<file path="config.mk">
export PLATFORM = ihp-sg13g2
export DESIGN_NAME = spectrum_frame_buffer_flat
export DESIGN_NICKNAME = d
export VERILOG_FILES = /design/src/rtl/spectrum_frame_buffer_if.sv /design/src/rtl/spectrum_frame_buffer.sv /design/src/flat_wrapper.sv
export SDC_FILE = /design/constraint.sdc
export NUM_CORES = 1
export LEC_CHECK = 0
export BUFFER_PORTS_ARGS = -buffer_cell sg13g2_buf_2
export CAP_MARGIN = 20
export CORE_MARGIN = 35
export CORE_UTILIZATION = 45
export CTS_CLUSTER_DIAMETER = 30
export CTS_CLUSTER_SIZE = 6
export DETAILED_ROUTE_END_ITERATION = 6
export PLACE_DENSITY_LB_ADDON = 0.12
export SKIP_LAST_GASP = 1
export SYNTH_ARGS = -nofsm -noshare
export SYNTH_HDL_FRONTEND = slang
export SYNTH_SLANG_ARGS = --single-unit
</file>
<file path="constraint.sdc">
create_clock -name i_clk -period 2.69 [get_ports i_clk]
set_input_delay 0.1345 -clock i_clk [delete_from_list [all_inputs] [get_ports i_clk]]
set_output_delay 0.1345 -clock i_clk [all_outputs]
set_load 0.005 [all_outputs]
</file>
<file path="src/rtl/spectrum_frame_buffer_if.sv">
// spectrum_frame_buffer_if
// Purpose: groups the FFT input bus, the video-lock and mode controls, and the
//          committed display outputs of spectrum_frame_buffer into one bundle.
// Signals:
//   i_fft_data    packed magnitudes, bin k at [k*IN_W +: IN_W]
//   i_fft_done    one-cycle pulse, i_fft_data valid in the same cycle
//   i_VGA_lock    high during active video, commit only while low
//   i_mode        0 = direct level, 1 = fall-limited level
//   o_level       committed levels, bin k at [k*LVL_W +: LVL_W]
//   o_peak        committed peak markers, packed as o_level
//   o_frame_valid one-cycle pulse in the cycle after a commit
//   o_busy        high whenever the buffer is not idle
//   o_drop_cnt    saturating count of ignored i_fft_done pulses
// Modports: master drives the inputs (FFT/video side), slave is the buffer.
interface spectrum_frame_buffer_if #(
   parameter int N_BINS = 16,
   parameter int IN_W   = 16,
   parameter int LVL_W  = 4
);
   logic [N_BINS*IN_W-1:0]  i_fft_data;
   logic                    i_fft_done;
   logic                    i_VGA_lock;
   logic                    i_mode;
   logic [N_BINS*LVL_W-1:0] o_level;
   logic [N_BINS*LVL_W-1:0] o_peak;
   logic                    o_frame_valid;
   logic                    o_busy;
   logic [7:0]              o_drop_cnt;

   modport master (
      output i_fft_data, i_fft_done, i_VGA_lock, i_mode,
      input  o_level, o_peak, o_frame_valid, o_busy, o_drop_cnt
   );

   modport slave (
      input  i_fft_data, i_fft_done, i_VGA_lock, i_mode,
      output o_level, o_peak, o_frame_valid, o_busy, o_drop_cnt
   );
endinterface

</file>
<file path="src/rtl/spectrum_frame_buffer.sv">
// spectrum_frame_buffer
// Purpose: snapshots an N_BINS FFT magnitude frame, converts each bin to a
//          saturating log2 level one bin per cycle, applies optional
//          fall-limited smoothing and a per-bin peak hold with timed decay,
//          and commits the result to the display registers only while the
//          video lock is low so the renderer never sees a torn frame.
// Ports:
//   i_clk  system clock
//   i_rst  synchronous active-high reset
//   bus    spectrum_frame_buffer_if.slave (FFT input, controls, outputs)
module spectrum_frame_buffer #(
   parameter int N_BINS      = 16,
   parameter int IN_W        = 16,
   parameter int LVL_W       = 4,
   parameter int HOLD_FRAMES = 30,
   parameter int HOLD_W      = 6
) (
   input  logic                   i_clk,
   input  logic                   i_rst,
   spectrum_frame_buffer_if.slave bus
);

   localparam int IDX_W   = (N_BINS > 1) ? $clog2(N_BINS) : 1;
   localparam int LVL_MAX = (1 << LVL_W) - 1;

   typedef enum logic [1:0] {
      S_IDLE,
      S_PROC,
      S_WAIT_BLANK
   } state_t;

   state_t            r_state;
   logic [IDX_W-1:0]  r_idx;
   logic [IN_W-1:0]   r_snap      [N_BINS];
   logic [LVL_W-1:0]  r_shadowLvl [N_BINS];
   logic [LVL_W-1:0]  r_shadowPk  [N_BINS];
   logic [LVL_W-1:0]  r_level     [N_BINS];
   logic [LVL_W-1:0]  r_peak      [N_BINS];
   logic [HOLD_W-1:0] r_hold      [N_BINS];
   logic              r_frameValid;
   logic [7:0]        r_dropCnt;

   logic [LVL_W-1:0]  w_new;
   logic [LVL_W-1:0]  w_disp;
   logic [LVL_W-1:0]  w_dispDec;
   logic [LVL_W-1:0]  w_peakCur;
   logic [LVL_W-1:0]  w_peakDec;
   logic [HOLD_W-1:0] w_holdCur;
   logic [LVL_W-1:0]  w_lvl;
   logic [LVL_W-1:0]  w_pk;
   logic [HOLD_W-1:0] w_holdNext;

   // Bit length of x (index of the highest set bit plus one), clipped to the
   // largest representable level; zero maps to zero.
   function automatic logic [LVL_W-1:0] levelOf(input logic [IN_W-1:0] x);
      int pos;
      pos = 0;
      for (int b = 0; b < IN_W; b++) begin
         if (x[b]) pos = b + 1;
      end
      if (pos > LVL_MAX) pos = LVL_MAX;
      return LVL_W'(pos);
   endfunction

   // Per-bin update for the bin currently addressed by r_idx. The fall limit
   // lets a level drop by at most one step per frame; the peak either jumps
   // up to the new level (re-arming the hold timer), holds while the timer
   // runs, or decays one step per frame but never below the current level.
   always_comb begin
      w_new      = levelOf(r_snap[r_idx]);
      w_disp     = r_level[r_idx];
      w_dispDec  = w_disp - LVL_W'(1);
      w_peakCur  = r_peak[r_idx];
      w_peakDec  = w_peakCur - LVL_W'(1);
      w_holdCur  = r_hold[r_idx];
      w_lvl      = w_new;
      w_pk       = w_peakCur;
      w_holdNext = w_holdCur;
      if (bus.i_mode && (w_disp != '0) && (w_dispDec > w_new)) begin
         w_lvl = w_dispDec;
      end
      if (w_lvl >= w_peakCur) begin
         w_pk       = w_lvl;
         w_holdNext = HOLD_W'(HOLD_FRAMES);
      end else if (w_holdCur != '0) begin
         w_pk       = w_peakCur;
         w_holdNext = w_holdCur - HOLD_W'(1);
      end else begin
         w_pk = (w_peakDec > w_lvl) ? w_peakDec : w_lvl;
      end
   end

   // Main controller: snapshot on i_fft_done, walk the bins into the shadow
   // arrays, then wait for video blanking before committing both arrays at
   // once. Hold counters only move while processing, so they always track
   // the peaks that will be committed at the end of the same frame.
   always_ff @(posedge i_clk) begin
      if (i_rst) begin
         r_state      <= S_IDLE;
         r_idx        <= '0;
         r_frameValid <= 1'b0;
         r_dropCnt    <= '0;
         for (int k = 0; k < N_BINS; k++) begin
            r_snap[k]      <= '0;
            r_shadowLvl[k] <= '0;
            r_shadowPk[k]  <= '0;
            r_level[k]     <= '0;
            r_peak[k]      <= '0;
            r_hold[k]      <= '0;
         end
      end else begin
         r_frameValid <= 1'b0;
         if (bus.i_fft_done && (r_state != S_IDLE) && (r_dropCnt != 8'hFF)) begin
            r_dropCnt <= r_dropCnt + 8'd1;
         end
         case (r_state)
            S_IDLE: begin
               if (bus.i_fft_done) begin
                  for (int k = 0; k < N_BINS; k++) begin
                     r_snap[k] <= bus.i_fft_data[k*IN_W +: IN_W];
                  end
                  r_idx   <= '0;
                  r_state <= S_PROC;
               end
            end
            S_PROC: begin
               r_shadowLvl[r_idx] <= w_lvl;
               r_shadowPk[r_idx]  <= w_pk;
               r_hold[r_idx]      <= w_holdNext;
               if (r_idx == IDX_W'(N_BINS - 1)) begin
                  r_idx   <= '0;
                  r_state <= S_WAIT_BLANK;
               end else begin
                  r_idx <= r_idx + IDX_W'(1);
               end
            end
            S_WAIT_BLANK: begin
               if (!bus.i_VGA_lock) begin
                  for (int k = 0; k < N_BINS; k++) begin
                     r_level[k] <= r_shadowLvl[k];
                     r_peak[k]  <= r_shadowPk[k];
                  end
                  r_frameValid <= 1'b1;
                  r_state      <= S_IDLE;
               end
            end
            default: begin
               r_state <= S_IDLE;
            end
         endcase
      end
   end

   // Flatten the committed arrays onto the packed output buses.
   always_comb begin
      bus.o_level = '0;
      bus.o_peak  = '0;
      for (int k = 0; k < N_BINS; k++) begin
         bus.o_level[k*LVL_W +: LVL_W] = r_level[k];
         bus.o_peak[k*LVL_W +: LVL_W]  = r_peak[k];
      end
   end

   assign bus.o_frame_valid = r_frameValid;
   assign bus.o_busy        = (r_state != S_IDLE);
   assign bus.o_drop_cnt    = r_dropCnt;

endmodule

</file>
<file path="src/flat_wrapper.sv">
// flat-port wrapper written by rule: the top's interface ports become plain ports
module spectrum_frame_buffer_flat 
#(
   parameter int N_BINS      = 16,
   parameter int IN_W        = 16,
   parameter int LVL_W       = 4,
   parameter int HOLD_FRAMES = 30,
   parameter int HOLD_W      = 6
)
  (i_clk, i_rst, bus_i_fft_data, bus_i_fft_done, bus_i_VGA_lock, bus_i_mode, bus_o_level, bus_o_peak, bus_o_frame_valid, bus_o_busy, bus_o_drop_cnt);
  spectrum_frame_buffer_if #(.N_BINS(N_BINS), .IN_W(IN_W), .LVL_W(LVL_W)) bus_i ();
  input  logic i_clk;
  input  logic i_rst;
  input wire logic [$bits(bus_i.i_fft_data)-1:0] bus_i_fft_data;
  input wire logic [$bits(bus_i.i_fft_done)-1:0] bus_i_fft_done;
  input wire logic [$bits(bus_i.i_VGA_lock)-1:0] bus_i_VGA_lock;
  input wire logic [$bits(bus_i.i_mode)-1:0] bus_i_mode;
  output wire logic [$bits(bus_i.o_level)-1:0] bus_o_level;
  output wire logic [$bits(bus_i.o_peak)-1:0] bus_o_peak;
  output wire logic [$bits(bus_i.o_frame_valid)-1:0] bus_o_frame_valid;
  output wire logic [$bits(bus_i.o_busy)-1:0] bus_o_busy;
  output wire logic [$bits(bus_i.o_drop_cnt)-1:0] bus_o_drop_cnt;
  assign bus_i.i_fft_data = bus_i_fft_data;
  assign bus_i.i_fft_done = bus_i_fft_done;
  assign bus_i.i_VGA_lock = bus_i_VGA_lock;
  assign bus_i.i_mode = bus_i_mode;
  assign bus_o_level = bus_i.o_level;
  assign bus_o_peak = bus_i.o_peak;
  assign bus_o_frame_valid = bus_i.o_frame_valid;
  assign bus_o_busy = bus_i.o_busy;
  assign bus_o_drop_cnt = bus_i.o_drop_cnt;
  spectrum_frame_buffer #(.N_BINS(N_BINS), .IN_W(IN_W), .LVL_W(LVL_W), .HOLD_FRAMES(HOLD_FRAMES), .HOLD_W(HOLD_W)) u_core (.i_clk(i_clk), .i_rst(i_rst), .bus(bus_i));
endmodule
</file>
==> flow_summary_export.csv, run 1 <==
group,metric,value,unit
route,num_vias,28080,
yosys,synth_xor_area_share,0.3249,%
floorplanning,die-area,0.1724,mm^2
clock_network,tritoncts,"done",
power_and_ir_drop,leakagePower,2962,nW
global_routing,grt_util_all_layers,11.53,%
yosys,netlist_area,0.05362,mm^2
global_routing,overflow,0,
floorplanning,core,0.1174,mm^2
yosys,yosys_warnings,1,
layout,fillers,4974,
floorplanning,initial_utilization,45.67,%
layout,nets,4988,
route,wl,158000,um
floorplanning,dieHeight,415.2,um
power_and_ir_drop,power,0.03381,W
clock_network,clk_latency,0.42,ns
clock_network,cts_max_level,5,
status,status,"finished, violations left",
sta,max_freq,0.3103,GHz
sta,hold_violations,0,
sta,rsz0062_at_grt,"yes",
clock_network,cts_buffers,238,
yosys,muxShareOfSynthArea,9.941,%
route,routedWlPerCell,32.50,um
floorplanning,rows,90,
route,drc,0,
critical_path,worstSetupPathType,"reg2reg",
route,first_iter_violations,2078,
route,wl_metal2,85880,um
yosys,synth.avg_cell_area,19.73,um^2
yosys,synth-seq-cells,627,
critical_path,required,2.95,ns
layout,layout_commonest_cell,"tiehi",
global_routing,grt_max_degree,17,
sta,worst_pin_slew,0.6280,ns
clock_network,clkTransAtPathRegs,0.02,ns
placement,portBuffers,398,
global_routing,grt_pass1_vias,28380,
route,wl_metal3,65110,um
critical_path,end_kind,"flop",
status,violations,"fanout limit, setup timing",
yosys,synth.distinct_cells,39,
sta,finalMaxSlewViolations,0,
yosys,synthSimpleGateAreaFrac,8.794,%
critical_path,cp.arrival,3.48,ns
layout,final_cell_mix,"tiehi (627), dfrbpq_1 (625), buf_1 (606)",
yosys,synth-seq-area-share,57.30,%
layout,diodes,0,
worst_hold_path,holdPathStages,4,
route,ant_nets,0,
route,wl_metal4,6932,um
placement,pre_cts_slack,-0.6651,ns
layout,drive_above_1_share,19.15,%
yosys,synth_comb_area_leader,"compound AO/OA/AOI/OAI gates",
flow_run,max-cap-violations,0,
placement,dp_hpwl,116800,um
power_and_ir_drop,ir_worst_vdd,10.31,mV
floorplanning,chipWidth,415.2,um
worst_hold_path,hold_class,"in2reg",
yosys,synth_compound_area_share,14.00,%
sta,period_needed,3.222,ns
clock_network,root_buffer,"buf_16",
critical_path,worst_setup_path_start_kind,"flop",
floorplanning,nWellTaps,0,
layout,area_growth,54.44,%
sta,max_slew_margin,74.95,%
route,top_layer,"Metal5",
yosys,syn_inst,2717,
power_and_ir_drop,powerDensity,408.3,mW/mm^2
critical_path,reg2reg_depth,22,
floorplanning,ioPinCount,399,
sta,setup_violations,183,
clock_network,clockBufferDepth,4,
layout,final_util,70.53,%
global_routing,grt_pass1_wl,227500,um
sta,clock_skew,0.02319,ns
global_routing,antenna_found_initial,0,
sta,period_share,119.8,%
route,drt_pre_antenna_iters,5,
sta,setup_slack,-0.5325,ns
placement,place.gp.congestion,0.5807,
route,viasPerCell,5.775,
critical_path,cp_max_fo,8,
clock_network,cts.sinks,627,
sta,fanout_violations,1,
sta,timing.setup.tns,-68.91,ns
## power breakdown
part | switching, W | internal, W
combinational | 0.00102 | 0.000995
clock | 0.00479 | 0.0139
sequential | 0.000106 | 0.0130
total | 0.00592 | 0.0279
## logic make-up (layout without fill, tap and decap cells)
logic type,after synthesis,count (layout)
xor gates and xnor gates,12,12
muxes,155,155
buffers and inverters,709,2228
AOI/OAI and AO/OA,706,706
DFF,627,627
other,1,627
and+or+nand+nor,507,507
## worst paths after layout
kind	start	to	slack (ns)
max	flop	u_core.r_shadowPk[0][0]	-0.53
min	bus_i_fft_data[33]	u_core.r_snap[2][1]	0.26
max reg2reg	flop	u_core.r_shadowPk[0][0]	-0.53
min reg2reg	u_core.r_hold[10][0]	u_core.r_hold[10][0]	0.29
## state kept, by name, indices dropped and copies added, names as in the netlist, named ones only
| register | cells |
|---|---|
| u_core.r_state | 2 |
| u_core.r_hold | 96 |
| u_core.bus.o_drop_cnt | 8 |
| u_core.r_peak | 64 |
| u_core.r_level | 64 |
| u_core.r_shadowLvl | 64 |
| u_core.r_idx | 4 |
| u_core.r_snap | 256 |
| u_core.r_shadowPk | 64 |
| u_core.bus.o_frame_valid | 1 |
## critical path, cell delays in order, from the launching register on
cell	delay (ns)
dfrbpq_1	0.20
buf_8	0.11
buf_8	0.10
buf_4	0.14
mux4_1	0.25
mux4_1	0.26
buf_1	0.11
nor4_2	0.15
nand2b_2	0.15
o21ai_1	0.07
a221oi_1	0.15
buf_2	0.12
nor4_2	0.04
buf_2	0.10
buf_1	0.08
mux2_1	0.17
a221oi_1	0.05
a21o_1	0.16
nor2_2	0.11
buf_1	0.10
mux2_2	0.23
buf_8	0.11
o21ai_1	0.10
## cells in the mapped netlist (all sizes together)
cell	n	area share [%]
nand2b	22	0.38
inv	423	4.3
nor4	26	0.59
and2	25	0.42
buf	286	5.3
or2	5	0.085
a21oi	34	0.60
mux4	126	9.0
xor2	6	0.16
dfrbpq	627	57
nand4	9	0.18
o21ai	194	3.3
a21o	11	0.26
nor2	54	0.74
a22oi	407	8.2
nand2	65	0.88
a221oi	60	1.6
and4	10	0.27
nand3	202	3.4
and3	20	0.47
nor2b	25	0.42
xnor2	6	0.16
tiehi	1	0.014
or4	10	0.27
nor3	28	0.51
or3	4	0.095
mux2	29	0.98
nand3b	2	0.047
## metal layers
layer | vias to the layer above | track usage (%)
Metal1 | 13920 | -
Metal2 | 13190 | 29.73
Metal3 | 963 | 17.14
Metal4 | 8 | 0.5206
Metal5 | - | 0
## layout make-up
cell class / count / area, um^2 / share of cell area, %
inverters: 423 / 2312 / 2.791
clock inverters: 104 / 714.9 / 0.8633
flip-flops and latches: 627 / 30720 / 37.10
repair buffers: 1430 / 15080 / 18.21
clock buffers: 271 / 11610 / 14.02
tie cells: 627 / 4551 / 5.495
multi-input cells: 1380 / 17830 / 21.53
## what timing repair did
| item | 4_1_cts | 5_1_grt |
|---|---|---|
| hold buffers | 259 | 0 |
| setup buffers | 42 | 18 |
| setup endpoints to repair | 213 | 219 |
| pin swaps | 43 | 48 |
| hold endpoints to repair | 264 | 0 |
| resized for setup | 46 | 54 |
## metrics by stage
stage	hold slack, ns	cell area (um^2)	instances
4_1_cts	0.1910	82410	4848
6_report	0.2646	82810	4862
3_5_place_dp	0.2851	65230	4174
3_3_place_gp	0.2819	65230	4174
5_1_grt	0.1259	82810	4862
2_1_floorplan	0.2453	58370	3343
(Power assumes the default switching activity.)
==> run 2, diff against run 1 <==
--- a/config.mk
+++ b/config.mk
@@ -13,7 +13,7 @@
 export CTS_CLUSTER_SIZE = 6
 export DETAILED_ROUTE_END_ITERATION = 6
 export PLACE_DENSITY_LB_ADDON = 0.12
-export SKIP_LAST_GASP = 1
 export SYNTH_ARGS = -nofsm -noshare
 export SYNTH_HDL_FRONTEND = slang
 export SYNTH_SLANG_ARGS = --single-unit
+export TNS_END_PERCENT = 1
==> run 2 against run 1 <==
  * The run still ends with fanout limit, setup timing unresolved
  * Die area unchanged
  * Routed wire length grew 0.92%
  * Via count is 0.15% higher
  * Design area fell by 1.0%
  * Sequential share of layout area up 0.37 points
  * Critical path type unchanged
  * Critical endpoint is now u_core.r_shadowPk[15][2]
==> flow_summary_export.csv, run 2 (same netlist as run 1, synthesis figures left out) <==
group,metric,value,unit
sta,finalMaxSlewViolations,0,
floorplanning,die-area,0.1724,mm^2
floorplanning,rows,90,
layout,drive_above_1_share,20.06,%
clock_network,cts_max_level,5,
sta,setup_violations,162,
critical_path,path_depth,22,
clock_network,clkTransAtPathRegs,0.02,ns
power_and_ir_drop,power,0.03402,W
critical_path,cp_max_fo,8,
critical_path,end_kind,"flop",
sta,hold_violations,0,
critical_path,required,2.95,ns
critical_path,rrSetupSlack,-0.57,ns
sta,rsz0062_at_grt,"yes",
global_routing,antenna_found_initial,2,
global_routing,grt_util_all_layers,11.60,%
critical_path,timing.rr.end,"u_core.r_shadowPk[15][2]",
sta,worst_pin_slew,0.4551,ns
critical_path,cp_slowest_cell,"a221oi_1",
global_routing,overflow,0,
floorplanning,initial_utilization,45.67,%
power_and_ir_drop,leakagePower,3021,nW
critical_path,cp_cell_sequence,"buf_2 > buf_16 > buf_16 > mux4_1 > mux2_1 > or3_1 > a221oi_1 > buf_8 > nand2b_2 > o21ai_1 > a221oi_1 > buf_1 > nor4_2 > buf_2 > mux2_1 > o21ai_1 > nand3_1 > a21o_2 > buf_4 > buf_1 > a221oi_1 > a221oi_1",
layout,largest_reg_flops,256,
status,violations,"fanout limit, setup timing",
layout,reg_top3,"u_core.r_snap: 256 flops, u_core.r_hold: 96 flops",
layout,final_cells,4727,
clock_network,clockBufferDepth,4,
power_and_ir_drop,ir_worst_vdd,18.87,mV
clock_network,tritoncts,"done",
clock_network,root_buffer,"buf_16",
route,drt_pre_antenna_iters,5,
flow_run,max-cap-violations,0,
sta,period_needed,3.260,ns
route,num_vias,28120,
sta,fanout_violations,1,
sta,max_freq,0.3067,GHz
floorplanning,core,0.1174,mm^2
floorplanning,nWellTaps,0,
critical_path,worstSetupPathType,"reg2reg",
critical_path,cp.arrival,3.52,ns
floorplanning,dieHeight,415.2,um
clock_network,cts_buffers,235,
layout,nets,4845,
global_routing,grt_max_degree,17,
sta,setup_slack,-0.5701,ns
placement,portBuffers,398,
placement,place.gp.congestion,0.5880,
power_and_ir_drop,powerDensity,415.0,mW/mm^2
critical_path,path_buf_inv,8,
route,viasPerCell,5.949,
sta,timing.setup.tns,-72.47,ns
critical_path,crit_family,"compound AO/OA/AOI/OAI gates",
placement,dp_hpwl,116200,um
sta,clock_skew,0.01841,ns
layout,max_flop_register,"u_core.r_snap",
status,status,"finished, violations left",
layout,final_cell_area,0.08198,mm^2
route,drc,0,
sta,max_slew_margin,81.85,%
layout,layout_commonest_cell,"tiehi",
placement,dp.cells,4052,
floorplanning,ioPinCount,399,
critical_path,worst_setup_path_start_kind,"flop",
critical_path,reg2reg_depth,22,
layout,diodes,0,
global_routing,grt_pass1_vias,27960,
route,first_iter_violations,2091,
clock_network,clk_latency,0.42,ns
critical_path,critPathCapture,"u_core.r_shadowPk[15][2]",
critical_path,critPathMostFrequentCell,"a221oi_1",
worst_hold_path,hold_class,"in2reg",
floorplanning,chipWidth,415.2,um
route,wl,159500,um
sta,period_share,121.2,%
placement,placed_cell_area,0.06441,mm^2
global_routing,grt_pass1_wl,227600,um
clock_network,cts.sinks,627,
layout,final_cell_mix,"tiehi (627), dfrbpq_1 (626), buf_2 (471)",
route,ant_nets,0,
critical_path,slowest_delay,0.23,ns
layout,area_growth,52.89,%
route,routedWlPerCell,33.73,um
run 2: cell types whose count changed in the layout (fill, tap and decap cells not counted), moves of 2 or more:
| cell | previous run | this run |
|---|---|---|
| buf_1 | 606 | 463 |
| buf_4 | 20 | 30 |
| inv_1 | 466 | 457 |
| inv_2 | 48 | 56 |
| buf_2 | 474 | 471 |
| nor4_1 | 22 | 19 |
| nor4_2 | 4 | 7 |
| buf_16 | 248 | 250 |
| buf_8 | 94 | 92 |
| inv_4 | 13 | 15 |
run 2: per-layer routing:
metal	vias to the layer above	global-route usage [%]	wire length, um
Metal1	13670	-	-
Metal2	13290	30.04	86070
Metal3	1150	16.95	64180
Metal4	12	0.7664	9127
Metal5	-	0	89
run 2: cell type report:
cell class	count	area, um^2
fill	4943	35430
sequential	627	30720
multi-input combinational	1380	17850
timing repair buffer	1290	14070
clock buffer	275	11730
tie	627	4551
inverter	423	2310
clock inverter	105	747.5
run 2: worst min-delay path, stage by stage:
cell and delay, ns:
dlygate4sd3_1 0.34, buf_2 0.07, a22oi_1 0.05, inv_1 0.03
run 2: worst min-delay path by stage:
| stage | start | end | slack (ns) | cells past startpoint |
|---|---|---|---|---|
| after floorplan | bus_i_fft_data[0] | u_core.r_snap[0][0] | 0.25 | 2 |
| after global placement | u_core.r_hold[1][1] | u_core.r_hold[1][1] | 0.28 | 2 |
| after detailed placement | u_core.r_hold[6][3] | u_core.r_hold[6][3] | 0.29 | 2 |
| after CTS | bus_i_fft_data[182] | u_core.r_snap[11][6] | 0.19 | 4 |
| after global routing | bus_i_fft_data[165] | u_core.r_snap[10][5] | 0.21 | 4 |
| final | bus_i_fft_data[247] | u_core.r_snap[15][7] | 0.28 | 4 |
run 2: report_power, final:
| group | internal (W) | switching, W |
|---|---|---|
| registers | 0.0130 | 0.000119 |
| clock network | 0.0141 | 0.00483 |
| logic | 0.000993 | 0.00102 |
run 2: stage by stage:
stage	hold slack (ns)	utilization [%]	setup WS, ns
final	0.2760	69.82	-0.5701
after global routing	0.2055	69.82	-0.7827
after CTS	0.1912	69.45	-0.5279
after detailed placement	0.2853	54.86	-0.5876
after global placement	0.2818	54.86	-0.5747
after floorplan	0.2453	-	-0.1855
run 2: repair_timing:
item / CTS / global route
hold buffers: 259 / 0
gates resized for setup: 53 / 50
setup buffers: 22 / 15
pin swaps: 25 / 48
hold endpoints to repair: 259 / 0
endpoints found under the setup margin: 214 / 215
==> run 3, diff against run 2 <==
--- a/config.mk
+++ b/config.mk
@@ -8,7 +8,7 @@
 export BUFFER_PORTS_ARGS = -buffer_cell sg13g2_buf_2
 export CAP_MARGIN = 20
 export CORE_MARGIN = 35
-export CORE_UTILIZATION = 45
+export CORE_UTILIZATION = 35
 export CTS_CLUSTER_DIAMETER = 30
 export CTS_CLUSTER_SIZE = 6
 export DETAILED_ROUTE_END_ITERATION = 6
==> run 3 against run 2 <==
  * The flow still finishes with violations (fanout limit, setup timing)
  * Core utilization down 14 points
  * Combinational power is essentially flat
  * Global-route usage fell by 2.4 points
  * Setup slack better by 0.058 ns
  * Largest power group unchanged
  * Die area is 24% higher
  * Power rose by 4.5%
  * Critical path depth is 2 higher
  * Design area rose by 2.8%
  * Critical path type unchanged
==> flow_summary_export.csv, run 3 (same netlist as run 1, synthesis figures left out) <==
group,metric,value,unit
global_routing,grt_max_degree,17,
layout,reg_top3,"u_core.r_snap: 256 flops, u_core.r_hold: 96 flops",
layout,multi_input_area,0.01779,mm^2
clock_network,root_buffer,"buf_16",
floorplanning,rows,102,
floorplanning,die-area,0.2129,mm^2
layout,final_util,55.88,%
status,status,"finished, violations left",
floorplanning,ioPinCount,399,
sta,fanout_violations,1,
placement,dp_hpwl,120000,um
critical_path,worst_setup_path_start_kind,"flop",
global_routing,grt_pass1_wl,224300,um
layout,max_flop_register,"u_core.r_snap",
sta,setup_slack,-0.5119,ns
route,drt_pre_antenna_iters,4,
critical_path,critPathMostFrequentCell,"buf_8",
layout,diodes,0,
critical_path,slowest_delay,0.22,ns
sta,finalMaxSlewViolations,0,
clock_network,clk_latency,0.43,ns
critical_path,cp.arrival,3.47,ns
power_and_ir_drop,powerDensity,422.0,mW/mm^2
status,violations,"fanout limit, setup timing",
global_routing,overflow,0,
critical_path,end_kind,"flop",
floorplanning,chipWidth,461.4,um
layout,final_cells,4943,
critical_path,cp_cell_sequence,"buf_8 > buf_8 > inv_2 > buf_2 > mux2_1 > or3_1 > a221oi_1 > buf_4 > or4_1 > o21ai_1 > a221oi_1 > buf_2 > o21ai_1 > buf_2 > buf_1 > and4_1 > or4_1 > a22oi_1 > nor2_2 > buf_8 > buf_8 > and2_2 > buf_8 > o21ai_1",
route,first_iter_violations,1374,
floorplanning,initial_utilization,35.55,%
layout,nets,5041,
critical_path,cp_max_fo,8,
route,drc,0,
critical_path,rrSetupSlack,-0.51,ns
sta,max_slew_margin,76.72,%
sta,period_needed,3.202,ns
placement,dp.cells,4245,
floorplanning,nWellTaps,0,
clock_network,clkTransAtPathRegs,0.02,ns
clock_network,clockBufferDepth,4,
layout,drive_above_1_share,19.79,%
flow_run,max-cap-violations,0,
sta,timing.setup.tns,-67.37,ns
clock_network,cts_buffers,260,
floorplanning,core,0.1508,mm^2
layout,final_cell_mix,"tiehi (627), dfrbpq_1 (626), buf_1 (609)",
sta,period_share,119.0,%
placement,place.gp.congestion,0.5614,
clock_network,tritoncts,"done",
critical_path,worstSetupPathType,"reg2reg",
route,routedWlPerCell,31.70,um
layout,fillers,7929,
sta,setup_violations,160,
global_routing,grt_util_all_layers,9.240,%
floorplanning,dieHeight,461.4,um
power_and_ir_drop,ir_worst_vdd,9.965,mV
critical_path,required,2.95,ns
critical_path,cp_slowest_cell,"mux2_1",
global_routing,grt_pass1_vias,28070,
layout,largest_reg_flops,256,
sta,max_freq,0.3123,GHz
clock_network,cts_max_level,5,
route,num_vias,26910,
critical_path,path_buf_inv,11,
layout,seq_area,0.03072,mm^2
route,ant_nets,0,
route,viasPerCell,5.445,
sta,worst_pin_slew,0.5836,ns
layout,area_growth,57.18,%
worst_hold_path,hold_class,"in2reg",
power_and_ir_drop,power,0.03557,W
sta,rsz0062_at_grt,"yes",
critical_path,crit_family,"buffers and inverters",
placement,portBuffers,398,
layout,layout_commonest_cell,"tiehi",
global_routing,antenna_found_initial,0,
sta,hold_violations,0,
clock_network,cts.sinks,627,
power_and_ir_drop,leakagePower,4903,nW
sta,clock_skew,0.01663,ns
route,wl,156700,um
[run 3: worst paths after layout]
check | cells after the start | to | start
worst min-delay path | 3 | u_core.bus.o_drop_cnt[3] | i_rst
worst min register to register | 2 | u_core.r_hold[14][2] | u_core.r_hold[14][2]
worst max register to register | 24 | u_core.r_hold[11][4] | flop
worst max-delay path | 24 | u_core.r_hold[11][4] | flop
[run 3: cell type report]
| type | instances | share of cell area [%] |
|---|---|---|
| clock buffers | 293 | 15.23 |
| clock inverters | 132 | 0.9839 |
| inverters | 423 | 2.741 |
| multi-input cells | 1380 | 21.11 |
| flip-flops and latches | 627 | 36.45 |
| tie cells | 627 | 5.399 |
| repair buffers | 1461 | 18.09 |
[run 3: timing repair]
action | 4_1_cts | 5_1_grt
setup buffers | 11 | 3
pin swaps | 47 | 22
endpoints found under the hold margin | 258 | 0
hold buffers | 259 | 0
setup endpoints to repair | 202 | 224
resized for setup | 40 | 31
[run 3: through the flow]
stage	instance area [um^2]	worst slack [ns]	hold WS [ns]
after floorplan	58170	-0.1855	0.2453
after global placement	65980	-0.6299	0.2826
after detailed placement	65980	-0.6364	0.2853
after CTS	84120	-0.5197	0.08177
after global routing	84280	-0.7161	0.1272
final	84280	-0.5119	0.1324
[run 3: report_power, final]
| part | total [W] | switching (W) | internal, W |
|---|---|---|---|
| clock | 0.0205 | 0.00508 | 0.0154 |
| combinational | 0.00203 | 0.00101 | 0.00101 |
| sequential | 0.0131 | 0.0000965 | 0.0130 |
[run 3: per-layer routing]
| metal | vias up | share of wire, % | wire length (um) | GRT usage, % |
|---|---|---|---|---|
| Metal5 | - | 0.13 | 209 | 0.04083 |
| Metal4 | 4 | 1.7 | 2592 | 0.04791 |
| Metal3 | 418 | 45 | 69910 | 15.10 |
| Metal2 | 12440 | 54 | 84010 | 22.42 |
| Metal1 | 14050 | - | - | - |
[run 3: worst min-delay path: cells and delay by family]
family,cells,cell delay (ns)
AND/OR/NAND/NOR,1,0.07
buffers and inverters,2,0.31
